[config.mk]
export PLATFORM = ihp-sg13g2
export DESIGN_NAME = port_bridge
export DESIGN_NICKNAME = d
export VERILOG_FILES = /design/src/rtl/port_pkg.sv /design/src/rtl/sync_fifo.sv /design/src/rtl/port_bridge.sv
export SDC_FILE = /design/constraint.sdc
export NUM_CORES = 1
export LEC_CHECK = 0
export ABC_AREA = 1
export BUFFER_PORTS_ARGS = -buffer_cell sg13g2_buf_2
export CORE_MARGIN = 30
export CORE_UTILIZATION = 46
export CTS_BUF_LIST = sg13g2_buf_2
export DETAILED_ROUTE_END_ITERATION = 6
export GPL_TIMING_DRIVEN = 1
export MAX_ROUTING_LAYER = Metal4
export PLACE_DENSITY_LB_ADDON = 0.2
export SETUP_SLACK_MARGIN = 0.15
export SKIP_CTS_REPAIR_TIMING = 1
export SLEW_MARGIN = 20
export SYNTH_ARGS = -nofsm -noshare
export SYNTH_HDL_FRONTEND = slang
export SYNTH_SLANG_ARGS = --single-unit
[constraint.sdc]
create_clock -name clk -period 2.61 [get_ports clk]
set_input_delay 0.522 -clock clk [delete_from_list [all_inputs] [get_ports clk]]
set_output_delay 0.522 -clock clk [all_outputs]
set_load 0.02 [all_outputs]
[src/rtl/port_pkg.sv]
// port_pkg: constants shared by the port bridge and its FIFOs.
//   PORT_FIFO_DEPTH        default number of entries per FIFO
//   STAT_*                 bit positions inside the CPU status word
//   CTRL_*                 bit positions inside the CPU control word
//   sat_nibble()           clamps an occupancy count to a 4-bit field
package port_pkg;

    localparam int PORT_FIFO_DEPTH = 8;

    localparam int STAT_TX_FULL    = 15;
    localparam int STAT_TX_EMPTY   = 14;
    localparam int STAT_RX_FULL    = 13;
    localparam int STAT_RX_EMPTY   = 12;
    localparam int STAT_TX_OVF     = 11;
    localparam int STAT_RX_UDF     = 10;
    localparam int STAT_TX_CNT_LSB = 4;
    localparam int STAT_RX_CNT_LSB = 0;

    localparam int CTRL_CLR   = 0;
    localparam int CTRL_FLUSH = 1;

    // A 16-deep FIFO reaches 16, which does not fit the nibble; the full bit
    // carries that case instead.
    function automatic logic [3:0] sat_nibble(input logic [4:0] cnt);
        if (cnt > 5'd15) begin
            sat_nibble = 4'd15;
        end else begin
            sat_nibble = cnt[3:0];
        end
    endfunction

endpackage

[src/rtl/sync_fifo.sv]
// sync_fifo: single-clock FIFO with pointer/count bookkeeping.
//   push/pop  request strobes, gated internally by full/empty and flush
//   flush     empties the FIFO on this edge, overriding push and pop
//   din/dout  write data / head of queue (0 while empty)
//   count     occupancy 0..DEPTH; full/empty derived from it
module sync_fifo
    import port_pkg::*;
#(
    parameter int DEPTH  = PORT_FIFO_DEPTH,
    parameter int DATA_W = 16
) (
    input  logic                      clk,
    input  logic                      rst_n,
    input  logic                      push,
    input  logic                      pop,
    input  logic                      flush,
    input  logic [DATA_W-1:0]         din,
    output logic [DATA_W-1:0]         dout,
    output logic [$clog2(DEPTH):0]    count,
    output logic                      full,
    output logic                      empty
);
    localparam int PTR_W = $clog2(DEPTH);
    localparam int CNT_W = PTR_W + 1;

    logic [DATA_W-1:0] r_mem [DEPTH];
    logic [PTR_W-1:0]  r_wr_ptr;
    logic [PTR_W-1:0]  r_rd_ptr;
    logic [CNT_W-1:0]  r_count;
    logic [CNT_W-1:0]  w_count_nx;
    logic              w_do_push;
    logic              w_do_pop;

    assign full  = (r_count == CNT_W'(DEPTH));
    assign empty = (r_count == {CNT_W{1'b0}});
    assign count = r_count;
    // Storage is not reset, so the head is masked while empty.
    assign dout  = empty ? {DATA_W{1'b0}} : r_mem[r_rd_ptr];

    // At full a push is still taken when the head leaves on the same edge;
    // the write lands in the slot the pop is vacating.
    assign w_do_pop  = pop  & ~flush & ~empty;
    assign w_do_push = push & ~flush & (~full | w_do_pop);

    // Next occupancy from the accepted push/pop pair.
    always_comb begin
        w_count_nx = r_count;
        case ({w_do_push, w_do_pop})
            2'b10:   w_count_nx = r_count + CNT_W'(1);
            2'b01:   w_count_nx = r_count - CNT_W'(1);
            default: w_count_nx = r_count;
        endcase
    end

    // Pointer and occupancy registers; pointers wrap naturally at DEPTH.
    always_ff @(posedge clk or negedge rst_n) begin
        if (!rst_n) begin
            r_wr_ptr <= {PTR_W{1'b0}};
            r_rd_ptr <= {PTR_W{1'b0}};
            r_count  <= {CNT_W{1'b0}};
        end else if (flush) begin
            r_wr_ptr <= {PTR_W{1'b0}};
            r_rd_ptr <= {PTR_W{1'b0}};
            r_count  <= {CNT_W{1'b0}};
        end else begin
            if (w_do_push) begin
                r_wr_ptr <= r_wr_ptr + PTR_W'(1);
            end
            if (w_do_pop) begin
                r_rd_ptr <= r_rd_ptr + PTR_W'(1);
            end
            r_count <= w_count_nx;
        end
    end

    // Data storage write port.
    always_ff @(posedge clk) begin
        if (w_do_push) begin
            r_mem[r_wr_ptr] <= din;
        end
    end

endmodule

[src/rtl/port_bridge.sv]
// port_bridge: CPU register port bridged to an outbound (TX) and an inbound
// (RX) valid/ready stream through two FIFOs.
//   cpu_write/cpu_wdata/cpu_wctrl  push TX word; ctrl bit0 clears sticky
//                                  flags, bit1 flushes both FIFOs
//   cpu_read/cpu_rdata             pop RX head / RX head (0 when empty)
//   cpu_status                     flags and occupancy packed from state
//   tx_valid/tx_ready/tx_data      outbound stream from the TX FIFO head
//   rx_valid/rx_ready/rx_data      inbound stream into the RX FIFO
module port_bridge
    import port_pkg::*;
#(
    parameter int DEPTH  = PORT_FIFO_DEPTH,
    parameter int DATA_W = 16
) (
    input  logic              clk,
    input  logic              rst_n,
    input  logic              cpu_write,
    input  logic              cpu_read,
    input  logic [DATA_W-1:0] cpu_wdata,
    input  logic [DATA_W-1:0] cpu_wctrl,
    output logic [DATA_W-1:0] cpu_rdata,
    output logic [DATA_W-1:0] cpu_status,
    output logic              tx_valid,
    input  logic              tx_ready,
    output logic [DATA_W-1:0] tx_data,
    input  logic              rx_valid,
    output logic              rx_ready,
    input  logic [DATA_W-1:0] rx_data
);
    localparam int CNT_W = $clog2(DEPTH) + 1;

    logic              w_flush;
    logic              w_clr;
    logic              w_tx_push;
    logic              w_rx_push;
    logic              w_tx_full;
    logic              w_tx_empty;
    logic              w_rx_full;
    logic              w_rx_empty;
    logic [CNT_W-1:0]  w_tx_count;
    logic [CNT_W-1:0]  w_rx_count;
    logic              w_tx_ovf_evt;
    logic              w_rx_udf_evt;
    logic              r_tx_ovf;
    logic              r_rx_udf;
    logic [15:0]       w_status;
    logic              w_unused_ctrl;

    assign w_flush   = cpu_write & cpu_wctrl[CTRL_FLUSH];
    assign w_clr     = cpu_write & cpu_wctrl[CTRL_CLR];
    assign w_tx_push = cpu_write & ~w_flush;
    assign w_rx_push = rx_valid & ~w_rx_full;
    assign w_unused_ctrl = &{1'b0, cpu_wctrl[DATA_W-1:2]};

    // A write at full is lost unless the head drains on the same edge.
    assign w_tx_ovf_evt = w_tx_push & w_tx_full & ~(~w_tx_empty & tx_ready);
    assign w_rx_udf_evt = cpu_read & w_rx_empty & ~w_flush;

    sync_fifo #(.DEPTH(DEPTH), .DATA_W(DATA_W)) tx_fifo (
        .clk   (clk),
        .rst_n (rst_n),
        .push  (w_tx_push),
        .pop   (tx_ready),
        .flush (w_flush),
        .din   (cpu_wdata),
        .dout  (tx_data),
        .count (w_tx_count),
        .full  (w_tx_full),
        .empty (w_tx_empty)
    );

    sync_fifo #(.DEPTH(DEPTH), .DATA_W(DATA_W)) rx_fifo (
        .clk   (clk),
        .rst_n (rst_n),
        .push  (w_rx_push),
        .pop   (cpu_read),
        .flush (w_flush),
        .din   (rx_data),
        .dout  (cpu_rdata),
        .count (w_rx_count),
        .full  (w_rx_full),
        .empty (w_rx_empty)
    );

    assign tx_valid = ~w_tx_empty;
    assign rx_ready = ~w_rx_full;

    // Sticky error flags; a same-edge event beats a clear.
    always_ff @(posedge clk or negedge rst_n) begin
        if (!rst_n) begin
            r_tx_ovf <= 1'b0;
            r_rx_udf <= 1'b0;
        end else begin
            if (w_tx_ovf_evt) begin
                r_tx_ovf <= 1'b1;
            end else if (w_clr) begin
                r_tx_ovf <= 1'b0;
            end
            if (w_rx_udf_evt) begin
                r_rx_udf <= 1'b1;
            end else if (w_clr) begin
                r_rx_udf <= 1'b0;
            end
        end
    end

    // Status word packing from registered FIFO state and flags.
    always_comb begin
        w_status                              = 16'h0000;
        w_status[STAT_TX_FULL]                = w_tx_full;
        w_status[STAT_TX_EMPTY]               = w_tx_empty;
        w_status[STAT_RX_FULL]                = w_rx_full;
        w_status[STAT_RX_EMPTY]               = w_rx_empty;
        w_status[STAT_TX_OVF]                 = r_tx_ovf;
        w_status[STAT_RX_UDF]                 = r_rx_udf;
        w_status[STAT_TX_CNT_LSB +: 4]        = sat_nibble(5'(w_tx_count));
        w_status[STAT_RX_CNT_LSB +: 4]        = sat_nibble(5'(w_rx_count));
    end

    assign cpu_status = DATA_W'(w_status);

endmodule
==> results.sh, run 1 <==
export IMPL_die_w_um=288.5
export IMPL_wl_metal2_mm=24.75
export IMPL_clock_skew_ns=0.03049
export IMPL_power_switching_w=0.004429
export IMPL_grt_pass1_vias=11520
export IMPL_post_drt_via_cell_ratio=5.497
export IMPL_arrival_ns=1.73
export IMPL_yosysTopAreaCell="dfrbpq_1"
export IMPL_final_max_slew_viol_count=0
export IMPL_tns_ns=0
export IMPL_cts_tree="done"
export IMPL_ys_seq_area_frac=0.5671
export IMPL_synth_simple_area_share=0.2059
export IMPL_synth_compound_gate_area_share=0.1599
export IMPL_leakagePower_nw=1587
export IMPL_fin_area_sq_mm=0.02780
export IMPL_path_max_fanout=8
export IMPL_p_clk_frac=0.125
export IMPL_n_tap_cell=0
export IMPL_hold_path_class="in2async"
export IMPL_hold_viol_final=0
export IMPL_cts_buffers_inserted=82
export IMPL_synth_mux_area_frac=0
export IMPL_internal_power_w=0.01060
export IMPL_synth_comb_area_leader="simple AND/OR/NAND/NOR gates"
export IMPL_vias=10980
export IMPL_grt_max_degree=17
export IMPL_endpoint_kind="output port"
export IMPL_port_buffers=87
export IMPL_synthesis_instances=1492
export IMPL_ys_warn_count=1
export IMPL_power_density_mw_per_mm2=540.8
export IMPL_maxCapViolations=0
export IMPL_dieArea_sq_mm=0.08323
export IMPL_overflow=0
export IMPL_netlist_top_cells_count="dfrbpq_1, nand2_1, o21ai_1, a21oi_1, nand3_1"
export IMPL_drv_fanout=1
export IMPL_max_freq_mhz=443.9
export IMPL_nNetsFinal=2001
export IMPL_cts_buffer_depth=3
export IMPL_dr_pass1_iters=5
export IMPL_drc_errors=0
export IMPL_drive_above_1_share=0.1277
export IMPL_syn_area_per_cell_sq_um=16.10
export IMPL_wl_metal3_mm=22.48
export IMPL_placed_area_sq_mm=0.02665
export IMPL_rows=60
export IMPL_clk_pin_slew_ns=0.06
export IMPL_start_kind="register"
export IMPL_switching_share=0.2946
export IMPL_cts_max_level=4
export IMPL_p_comb_frac=0.301
export IMPL_hold_slack_ns=0.1969
export IMPL_wl_per_cell_um=24.06
export IMPL_ys_types=30
export IMPL_slew_limit_headroom=0.8152
export IMPL_antenna_found_initial=0
export IMPL_setup_viol=0
export IMPL_gp_congestion=0.6441
export IMPL_period_share=0.8631
export IMPL_path_class="reg2out"
export IMPL_num_antenna_cells=0
export IMPL_status="complete, but fails checks"
export IMPL_start_util=0.4644
export IMPL_clk_latency_ns=0.50
export IMPL_ir_worst_vdd_mv=14.29
export IMPL_seqPwrFrac=0.574
export IMPL_rsz0062_at_grt="false"
export IMPL_ys_ff_latch=278
export IMPL_dieHeight_um=288.5
export IMPL_area_growth_pct=15.75
export IMPL_synthTopCellsByArea="dfrbpq_1, o21ai_1, nand2_1"
export IMPL_synth_top_area_frac=0.5671
export IMPL_synth_xor_area_frac=0.001813
export IMPL_io_pins=104
export IMPL_synth_most_common_cell="dfrbpq_1"
export IMPL_drt_total_wl_mm=48.04
export IMPL_required_ns=2.09
export IMPL_cts_root_buffer="buf_2"
export IMPL_synth_ff_type="dfrbpq_1"
export IMPL_route_metal4_wl_um=820
export IMPL_post_synth_instance_area_sq_mm=0.02402
export IMPL_grt_pass1_wl_mm=75.26
export IMPL_coreArea_sq_mm=0.05171
export IMPL_post_dp_hpwl_mm=35.50
export IMPL_fin_crit_ns=2.253
export IMPL_ant_nets=0
export IMPL_grt_use_total=0.1038
export IMPL_violations="max-fanout violations"
export IMPL_clock_sinks=278
export IMPL_max_slew_worst_pin_slew_ns=0.4634
export IMPL_drtIter0Drc=493
## logic make-up after synthesis
logic type | after synthesis
other | 2
buffers and inverters | 210
xor gates and xnor gates | 3
and+or+nand+nor | 584
AOI/OAI and AO/OA | 415
DFF | 278
## worst max-delay path: stages, from the launching register on
cell,delay [ns]
dfrbpq_2,0.23
buf_2,0.13
inv_2,0.12
buf_1,0.17
buf_2,0.18
nand2b_1,0.08
nand3_1,0.04
nand3_1,0.10
and3_1,0.10
buf_2,0.10
## power groups by stage
stage	logic (W)	registers, W	clock network (W)
after floorplan	0.00306	0.00855	0
after global placement	0.00443	0.00868	0
after detailed placement	0.00450	0.00871	0
after CTS	0.00453	0.00862	0.00188
after global routing	0.00508	0.00873	0.00209
final	0.00453	0.00862	0.00188
## layout make-up
| cell class | count | area (sq um) |
|---|---|---|
| inverter | 102 | 569.7 |
| multi-input combinational | 1002 | 8836 |
| clock buffer | 97 | 880.0 |
| clock inverter | 37 | 203.2 |
| sequential | 278 | 13630 |
| timing repair buffer | 223 | 1811 |
| fill | 3019 | 23910 |
| tie | 258 | 1872 |
## per-stage QoR
step,instances,power (W),util,worst slack [ns]
6_report,1997,0.01503,0.5376,0.3573
5_1_grt,1997,0.01590,0.5376,0.1592
4_1_cts,1995,0.01503,0.5363,0.06052
3_5_place_dp,1861,0.01321,0.5153,0.5866
3_3_place_gp,1861,0.01311,0.5153,0.6181
2_1_floorplan,1748,0.01161,-,1.177
## cell usage in the layout (no fill, tap or decap), types with 3 or more instances in the layout
cell | Yosys | routed
a21oi_1 | 154 | 154
a22oi_1 | 32 | 32
and2_1 | 3 | 3
and3_1 | 32 | 32
buf_1 | 57 | 120
buf_2 | 32 | 199
dfrbpq_1 | 278 | 274
dfrbpq_2 | 0 | 4
inv_1 | 97 | 130
inv_2 | 5 | 9
nand2_1 | 234 | 234
nand2_2 | 14 | 14
nand2b_1 | 68 | 68
nand3_1 | 107 | 107
nor2_1 | 90 | 88
nor2_2 | 15 | 17
nor2b_1 | 4 | 4
nor3_1 | 6 | 6
nor3_2 | 8 | 8
o21ai_1 | 225 | 225
tiehi | 1 | 256
## registers in the layout, indices dropped and copies added (netlist names)
register	cells
rx_fifo.r_rd_ptr	3
tx_fifo.r_wr_ptr	3
rx_fifo.count	4
tx_fifo.r_rd_ptr	3
r_rx_udf	1
rx_fifo.r_mem	128
tx_fifo.r_mem	128
r_tx_ovf	1
tx_fifo.count	4
rx_fifo.r_wr_ptr	3
## path summary, 6_finish.rpt
path / endpoint / cells past startpoint / startpoint / slack [ns]
worst max-delay path: cpu_rdata[2] / 9 / rx_fifo.r_rd_ptr[0]$_DFFE_PN0P_ / 0.36
worst min-delay path: rx_fifo.count[1]$_DFFE_PN0P_ / 1 / rst_n / 0.20
worst max register to register: rx_fifo.r_mem[0][0]$_DFFE_PP_ / 9 / rx_fifo.count[0]$_DFFE_PN0P_ / 0.90
worst min register to register: rx_fifo.r_mem[1][9]$_DFFE_PP_ / 2 / rx_fifo.r_mem[1][9]$_DFFE_PP_ / 0.29
max in group asynchronous: r_tx_ovf$_DFFE_PN0P_ / 3 / rst_n / 1.85
min in group clk: tx_fifo.r_mem[1][12]$_DFFE_PP_ / 3 / cpu_wdata[12] / 0.20
## routing by layer
metal   share of wire  global-route usage  vias up
Metal5              0                   -        -
Metal2           0.52              0.1750     4989
Metal4          0.017           0.0006598        0
Metal1              -                   -     5861
Metal3           0.47              0.1290      128
(Power assumes the default switching activity.)
==> run 2, diff against run 1 <==
Settings changed: ABC_AREA 1 to 0.
==> run 2 against run 1 <==
The flow still finishes with violations (max-fanout violations); register-to-register slack improved by 0.09 ns; final cell count decreased by 29%; non-clock buffer count decreased by 48; power decreased by 0.30%; setup slack improved by 0.0086 ns; critical path type unchanged; die area increased by 1.8%.
==> results.sh, run 2 <==
export IMPL_n_tap_cell=0
export IMPL_vias=7948
export IMPL_coreArea_sq_mm=0.05313
export IMPL_path_class="reg2out"
export IMPL_drc_errors=0
export IMPL_post_drt_via_cell_ratio=5.601
export IMPL_max_slew_worst_pin_slew_ns=0.5110
export IMPL_switching_share=0.2326
export IMPL_gp_congestion=0.6145
export IMPL_hold_slack_ns=0.2623
export IMPL_period_share=0.8598
export IMPL_drive_above_1_share=0.1698
export IMPL_final_max_slew_viol_count=0
export IMPL_yosysTopAreaCell="dfrbpq_1"
export IMPL_slew_limit_headroom=0.7962
export IMPL_ys_types=37
export IMPL_p_comb_frac=0.279
export IMPL_post_place_ws_ns=0.5860
export IMPL_final_common_cell="dfrbpq_1"
export IMPL_ant_nets=0
export IMPL_synthesis_instances=970
export IMPL_grt_pass1_wl_mm=64.12
export IMPL_reg_top3="rx_fifo.r_mem x128, tx_fifo.r_mem x128"
export IMPL_finalWorstSetupSlack_ns=0.3659
export IMPL_drt_total_wl_mm=42.19
export IMPL_status="complete, but fails checks"
export IMPL_start_kind="register"
export IMPL_violations="max-fanout violations"
export IMPL_antenna_found_initial=0
export IMPL_drv_fanout=1
export IMPL_drtIter0Drc=296
export IMPL_clock_skew_ns=0.02917
export IMPL_maxCapViolations=0
export IMPL_rsz0062_at_grt="false"
export IMPL_synth_top_area_frac=0.5544
export IMPL_synthTopCellsByArea="dfrbpq_1, mux2_1, mux4_1"
export IMPL_area_growth_pct=12.07
export IMPL_arrival_ns=1.72
export IMPL_power_density_mw_per_mm2=544.4
export IMPL_internal_power_w=0.01150
export IMPL_dr_pass1_iters=4
export IMPL_io_pins=104
export IMPL_grt_max_degree=17
export IMPL_hold_viol_final=0
export IMPL_setup_viol=0
export IMPL_port_buffers=87
export IMPL_num_antenna_cells=0
export IMPL_die_w_um=291.1
export IMPL_max_freq_mhz=445.6
export IMPL_hold_path_class="in2reg"
export IMPL_ys_ff_latch=278
export IMPL_clk_pin_slew_ns=0.06
export IMPL_grt_pass1_vias=8875
export IMPL_dieArea_sq_mm=0.08473
export IMPL_dieHeight_um=291.1
export IMPL_seqPwrFrac=0.594
export IMPL_endpoint_kind="output port"
export IMPL_ir_worst_vdd_mv=5.583
export IMPL_post_synth_instance_area_sq_mm=0.02456
export IMPL_netlist_top_cells_count="dfrbpq_1, mux2_1, buf_1, mux4_1, nand2_1"
export IMPL_rows=61
export IMPL_required_ns=2.09
export IMPL_layout_common_cells="dfrbpq_1, tiehi, mux2_1"
export IMPL_leakagePower_nw=1746
export IMPL_grt_use_total=0.09016
export IMPL_clk_latency_ns=0.50
export IMPL_post_dp_hpwl_mm=30.46
export IMPL_nNetsFinal=1424
export IMPL_cts_buffer_depth=3
export IMPL_place_inst=1282
export IMPL_wl_per_cell_um=29.73
export IMPL_clock_sinks=278
export IMPL_cts_tree="done"
export IMPL_fin_crit_ns=2.244
export IMPL_cts_buffers_inserted=86
export IMPL_cts_max_level=4
export IMPL_synth_ff_type="dfrbpq_1"
export IMPL_power_switching_w=0.003486
export IMPL_cts_root_buffer="buf_2"
export IMPL_p_clk_frac=0.126
export IMPL_ys_seq_area_frac=0.5544
export IMPL_power_w=0.01499
export IMPL_syn_area_per_cell_sq_um=25.32
export IMPL_start_util=0.4624
export IMPL_ys_warn_count=1
export IMPL_tns_ns=0
export IMPL_num_fill_cells=2851
export IMPL_overflow=0
export IMPL_path_max_fanout=8
export IMPL_synth_most_common_cell="dfrbpq_1"
export IMPL_layoutNonFillerInstCount=1419
[run 2: cell types whose count changed after synthesis, sizes merged, moves of 64 or more]
cell and delta:
mux4 +64, nor2 -84, nand2 -200, mux2 +257
inv -92, o21ai -213, nand3 -92, a21oi -109
[run 2: cell type report]
| cell class | instances | area (sq um) | area share |
|---|---|---|---|
| clock buffers | 97 | 880.0 | 0.03197 |
| tie cells | 258 | 1872 | 0.06802 |
| multi-input cells | 561 | 9373 | 0.3405 |
| clock inverters | 40 | 235.9 | 0.008568 |
| inverters | 10 | 54.43 | 0.001977 |
| flip-flops and latches | 278 | 13620 | 0.4948 |
| repair buffers | 175 | 1491 | 0.05418 |
[run 2: routing by layer]
metal / part of all wire / wire length, um / track usage / up-vias
Metal1: - / - / - / 4314
Metal2: 0.56 / 23820 / 0.1645 / 3590
Metal3: 0.43 / 18210 / 0.1027 / 44
Metal4: 0.0038 / 161 / 0 / 0
Metal5: 0 / 0 / - / -
[run 2: final timing paths]
path	startpoint	to	slack, ns	cells after the start
worst max-delay path	tx_fifo.r_rd_ptr[0]$_DFFE_PN0P_	tx_data[10]	0.37	5
worst min-delay path	cpu_wdata[8]	tx_fifo.r_mem[1][8]$_DFFE_PP_	0.26	2
worst max register to register	rx_fifo.count[1]$_DFFE_PN0P_	rx_fifo.r_mem[7][4]$_DFFE_PP_	0.99	6
worst min register to register	r_rx_udf$_DFFE_PN0P_	r_rx_udf$_DFFE_PN0P_	0.30	2
max in group asynchronous	rst_n	rx_fifo.count[1]$_DFFE_PN0P_	2.02	2
min in group asynchronous	rst_n	tx_fifo.count[0]$_DFFE_PN0P_	0.28	1
[run 2: kinds of logic after synthesis]
kind of cell,Yosys count,share of synthesized area
buffers and inverters,129,0.06338
multiplexers,321,0.2904
AO/OA/AOI/OAI,67,0.02659
other,2,0.0005909
XOR/XNOR,8,0.004727
flip-flops,278,0.5544
AND/OR/NAND/NOR,165,0.05983
[run 2: power groups by stage]
stage | Sequential [W] | Clock (W) | Combinational [W]
finish | 0.00891 | 0.00189 | 0.00419
global placement | 0.00898 | 0 | 0.00418
CTS | 0.00893 | 0.00192 | 0.00426
floorplan | 0.00873 | 0 | 0.00341
global route | 0.00906 | 0.00214 | 0.00457
detailed placement | 0.00902 | 0 | 0.00422
[run 2: worst max-delay path: stages, from the launching register on]
cell and delay (ns):
dfrbpq_1 0.39, buf_2 0.31, mux4_1 0.28, nand2_1 0.05, a21oi_1 0.09, buf_2 0.12
[run 2: metrics by stage]
stage	cell area (sq um)	utilization
6_report	27530	0.5182
5_1_grt	27530	0.5182
4_1_cts	27510	0.5178
3_5_place_dp	26390	0.4968
3_3_place_gp	26390	0.4968
2_1_floorplan	26420	-
==> run 3, diff against run 2 <==
Settings changed: CORE_MARGIN 30 to 20.
==> run 3 against run 2 <==
The run still ends with max-fanout violations unresolved; first-iteration DRC count increased by 2.0%; power decreased by 0.34%; combinational power about the same; largest cell class unchanged; fmax increased by 0.64%; final cell count decreased by 0.14%; non-clock buffer count increased by 2; core utilization increased by 0.70 points; critical endpoint is now cpu_rdata[10]; die area decreased by 13%.
==> results.sh, run 3 (synthesis results as in run 2) <==
export IMPL_start_util=0.4691
export IMPL_r2r_slack_ns=0.92
export IMPL_max_slew_worst_pin_slew_ns=0.6333
export IMPL_status="complete, but fails checks"
export IMPL_tns_ns=0
export IMPL_clock_skew_ns=0.02817
export IMPL_seqPwrFrac=0.596
export IMPL_dr_pass1_iters=4
export IMPL_fin_area_sq_mm=0.02750
export IMPL_cts_buffers_inserted=82
export IMPL_reg2regPathDepth=6
export IMPL_p_clk_frac=0.126
export IMPL_post_drt_via_cell_ratio=5.637
export IMPL_port_buffers=87
export IMPL_violations="max-fanout violations"
export IMPL_slew_limit_headroom=0.7474
export IMPL_final_max_slew_viol_count=0
export IMPL_grt_max_degree=17
export IMPL_path_max_fanout=8
export IMPL_dieArea_sq_mm=0.07348
export IMPL_power_density_mw_per_mm2=543.2
export IMPL_required_ns=2.09
export IMPL_rsz0062_at_grt="false"
export IMPL_timing_rr_start="tx_fifo.count[0]$_DFFE_PN0P_"
export IMPL_wl_per_cell_um=28.70
export IMPL_start_kind="register"
export IMPL_hold_slack_ns=0.2501
export IMPL_drv_fanout=1
export IMPL_gp_congestion=0.6152
export IMPL_cts_buffer_depth=3
export IMPL_area_growth_pct=11.94
export IMPL_hold_viol_final=0
export IMPL_drive_above_1_share=0.1631
export IMPL_arrival_ns=1.71
export IMPL_io_pins=104
export IMPL_vias=7988
export IMPL_n_tap_cell=0
export IMPL_internal_power_w=0.01149
export IMPL_period_share=0.8543
export IMPL_nNetsFinal=1422
export IMPL_overflow=0
export IMPL_power_switching_w=0.003446
export IMPL_dieHeight_um=271.1
export IMPL_switching_share=0.2307
export IMPL_setup_viol=0
export IMPL_cts_max_level=4
export IMPL_clk_latency_ns=0.50
export IMPL_placed_area_sq_mm=0.02639
export IMPL_final_common_cell="dfrbpq_1"
export IMPL_power_w=0.01494
export IMPL_die_w_um=271.1
export IMPL_hold_path_class="in2async"
export IMPL_grt_pass1_vias=8875
export IMPL_grt_pass1_wl_mm=62.37
export IMPL_post_dp_hpwl_mm=28.89
export IMPL_antenna_found_initial=1
export IMPL_cts_root_buffer="buf_2"
export IMPL_layout_common_cells="dfrbpq_1, tiehi, mux2_1"
export IMPL_endpoint_kind="output port"
export IMPL_coreArea_sq_mm=0.05236
export IMPL_clk_pin_slew_ns=0.06
export IMPL_drc_errors=0
export IMPL_drt_total_wl_mm=40.67
export IMPL_ir_worst_vdd_mv=3.856
export IMPL_reg_top3="rx_fifo.r_mem x128, tx_fifo.r_mem x128"
export IMPL_p_comb_frac=0.279
export IMPL_num_fill_cells=2801
export IMPL_drtIter0Drc=302
export IMPL_rows=60
export IMPL_fin_crit_ns=2.230
export IMPL_leakagePower_nw=1700
export IMPL_cts_tree="done"
export IMPL_max_freq_mhz=448.5
export IMPL_ant_nets=0
export IMPL_grt_use_total=0.1002
export IMPL_path_class="reg2out"
export IMPL_maxCapViolations=0
export IMPL_timing_rr_end="tx_fifo.r_mem[1][7]$_DFFE_PP_"
export IMPL_clock_sinks=278
[run 3: power by group through the flow]
| stage | Combinational [W] | Sequential [W] | Clock, W |
|---|---|---|---|
| after floorplan | 0.00341 | 0.00873 | 0 |
| after global placement | 0.00414 | 0.00898 | 0 |
| after detailed placement | 0.00419 | 0.00902 | 0 |
| after CTS | 0.00423 | 0.00892 | 0.00190 |
| after global routing | 0.00452 | 0.00903 | 0.00210 |
| final | 0.00416 | 0.00890 | 0.00188 |
[run 3: stage by stage]
stage | worst slack, ns | util | std cells
after floorplan | 1.101 | - | 1226
after global placement | 0.5742 | 0.5040 | 1284
after detailed placement | 0.5222 | 0.5040 | 1284
after CTS | -0.01713 | 0.5246 | 1416
after global routing | 0.1663 | 0.5251 | 1417
final | 0.3803 | 0.5251 | 1417
[run 3: worst max path at each step]
stage / slack (ns) / to / cells past startpoint / start
after global placement: 0.57 / cpu_rdata[14] / 4 / rx_fifo.count[1]$_DFFE_PN0P_
after global routing: 0.17 / cpu_rdata[4] / 6 / rx_fifo.r_rd_ptr[1]$_DFFE_PN0P_
final: 0.38 / cpu_rdata[10] / 6 / rx_fifo.r_rd_ptr[0]$_DFFE_PN0P_
after detailed placement: 0.52 / cpu_rdata[14] / 4 / rx_fifo.count[1]$_DFFE_PN0P_
after floorplan: 1.10 / cpu_status[14] / 6 / tx_fifo.count[0]$_DFFE_PN0P_
after CTS: -0.02 / cpu_rdata[14] / 4 / rx_fifo.count[1]$_DFFE_PN0P_
[run 3: cell type report]
class / instances / area [sq um] / share of cell area
Sequential cell: 278 / 13620 / 0.4953
Multi-Input combinational cell: 561 / 9388 / 0.3414
Tie cell: 258 / 1872 / 0.06810
Timing Repair Buffer: 177 / 1479 / 0.05378
Clock buffer: 97 / 880.0 / 0.03200
Clock inverter: 35 / 197.8 / 0.007192
Inverter: 10 / 54.43 / 0.001980
Antenna cell: 1 / 5.443 / 0.0001980
[run 3: worst max-delay path, stage by stage, from the launching register on]
cell	delay [ns]
dfrbpq_2	0.29
buf_1	0.15
buf_2	0.24
mux4_1	0.29
nand2_1	0.05
a21oi_1	0.08
buf_2	0.14
[run 3: layer usage]
metal	up-vias	wire [um]	GRT usage
Metal3	65	17410	0.1140
Metal5	-	0	-
Metal4	0	454	0.0005300
Metal2	3619	22800	0.1824
Metal1	4304	-	-
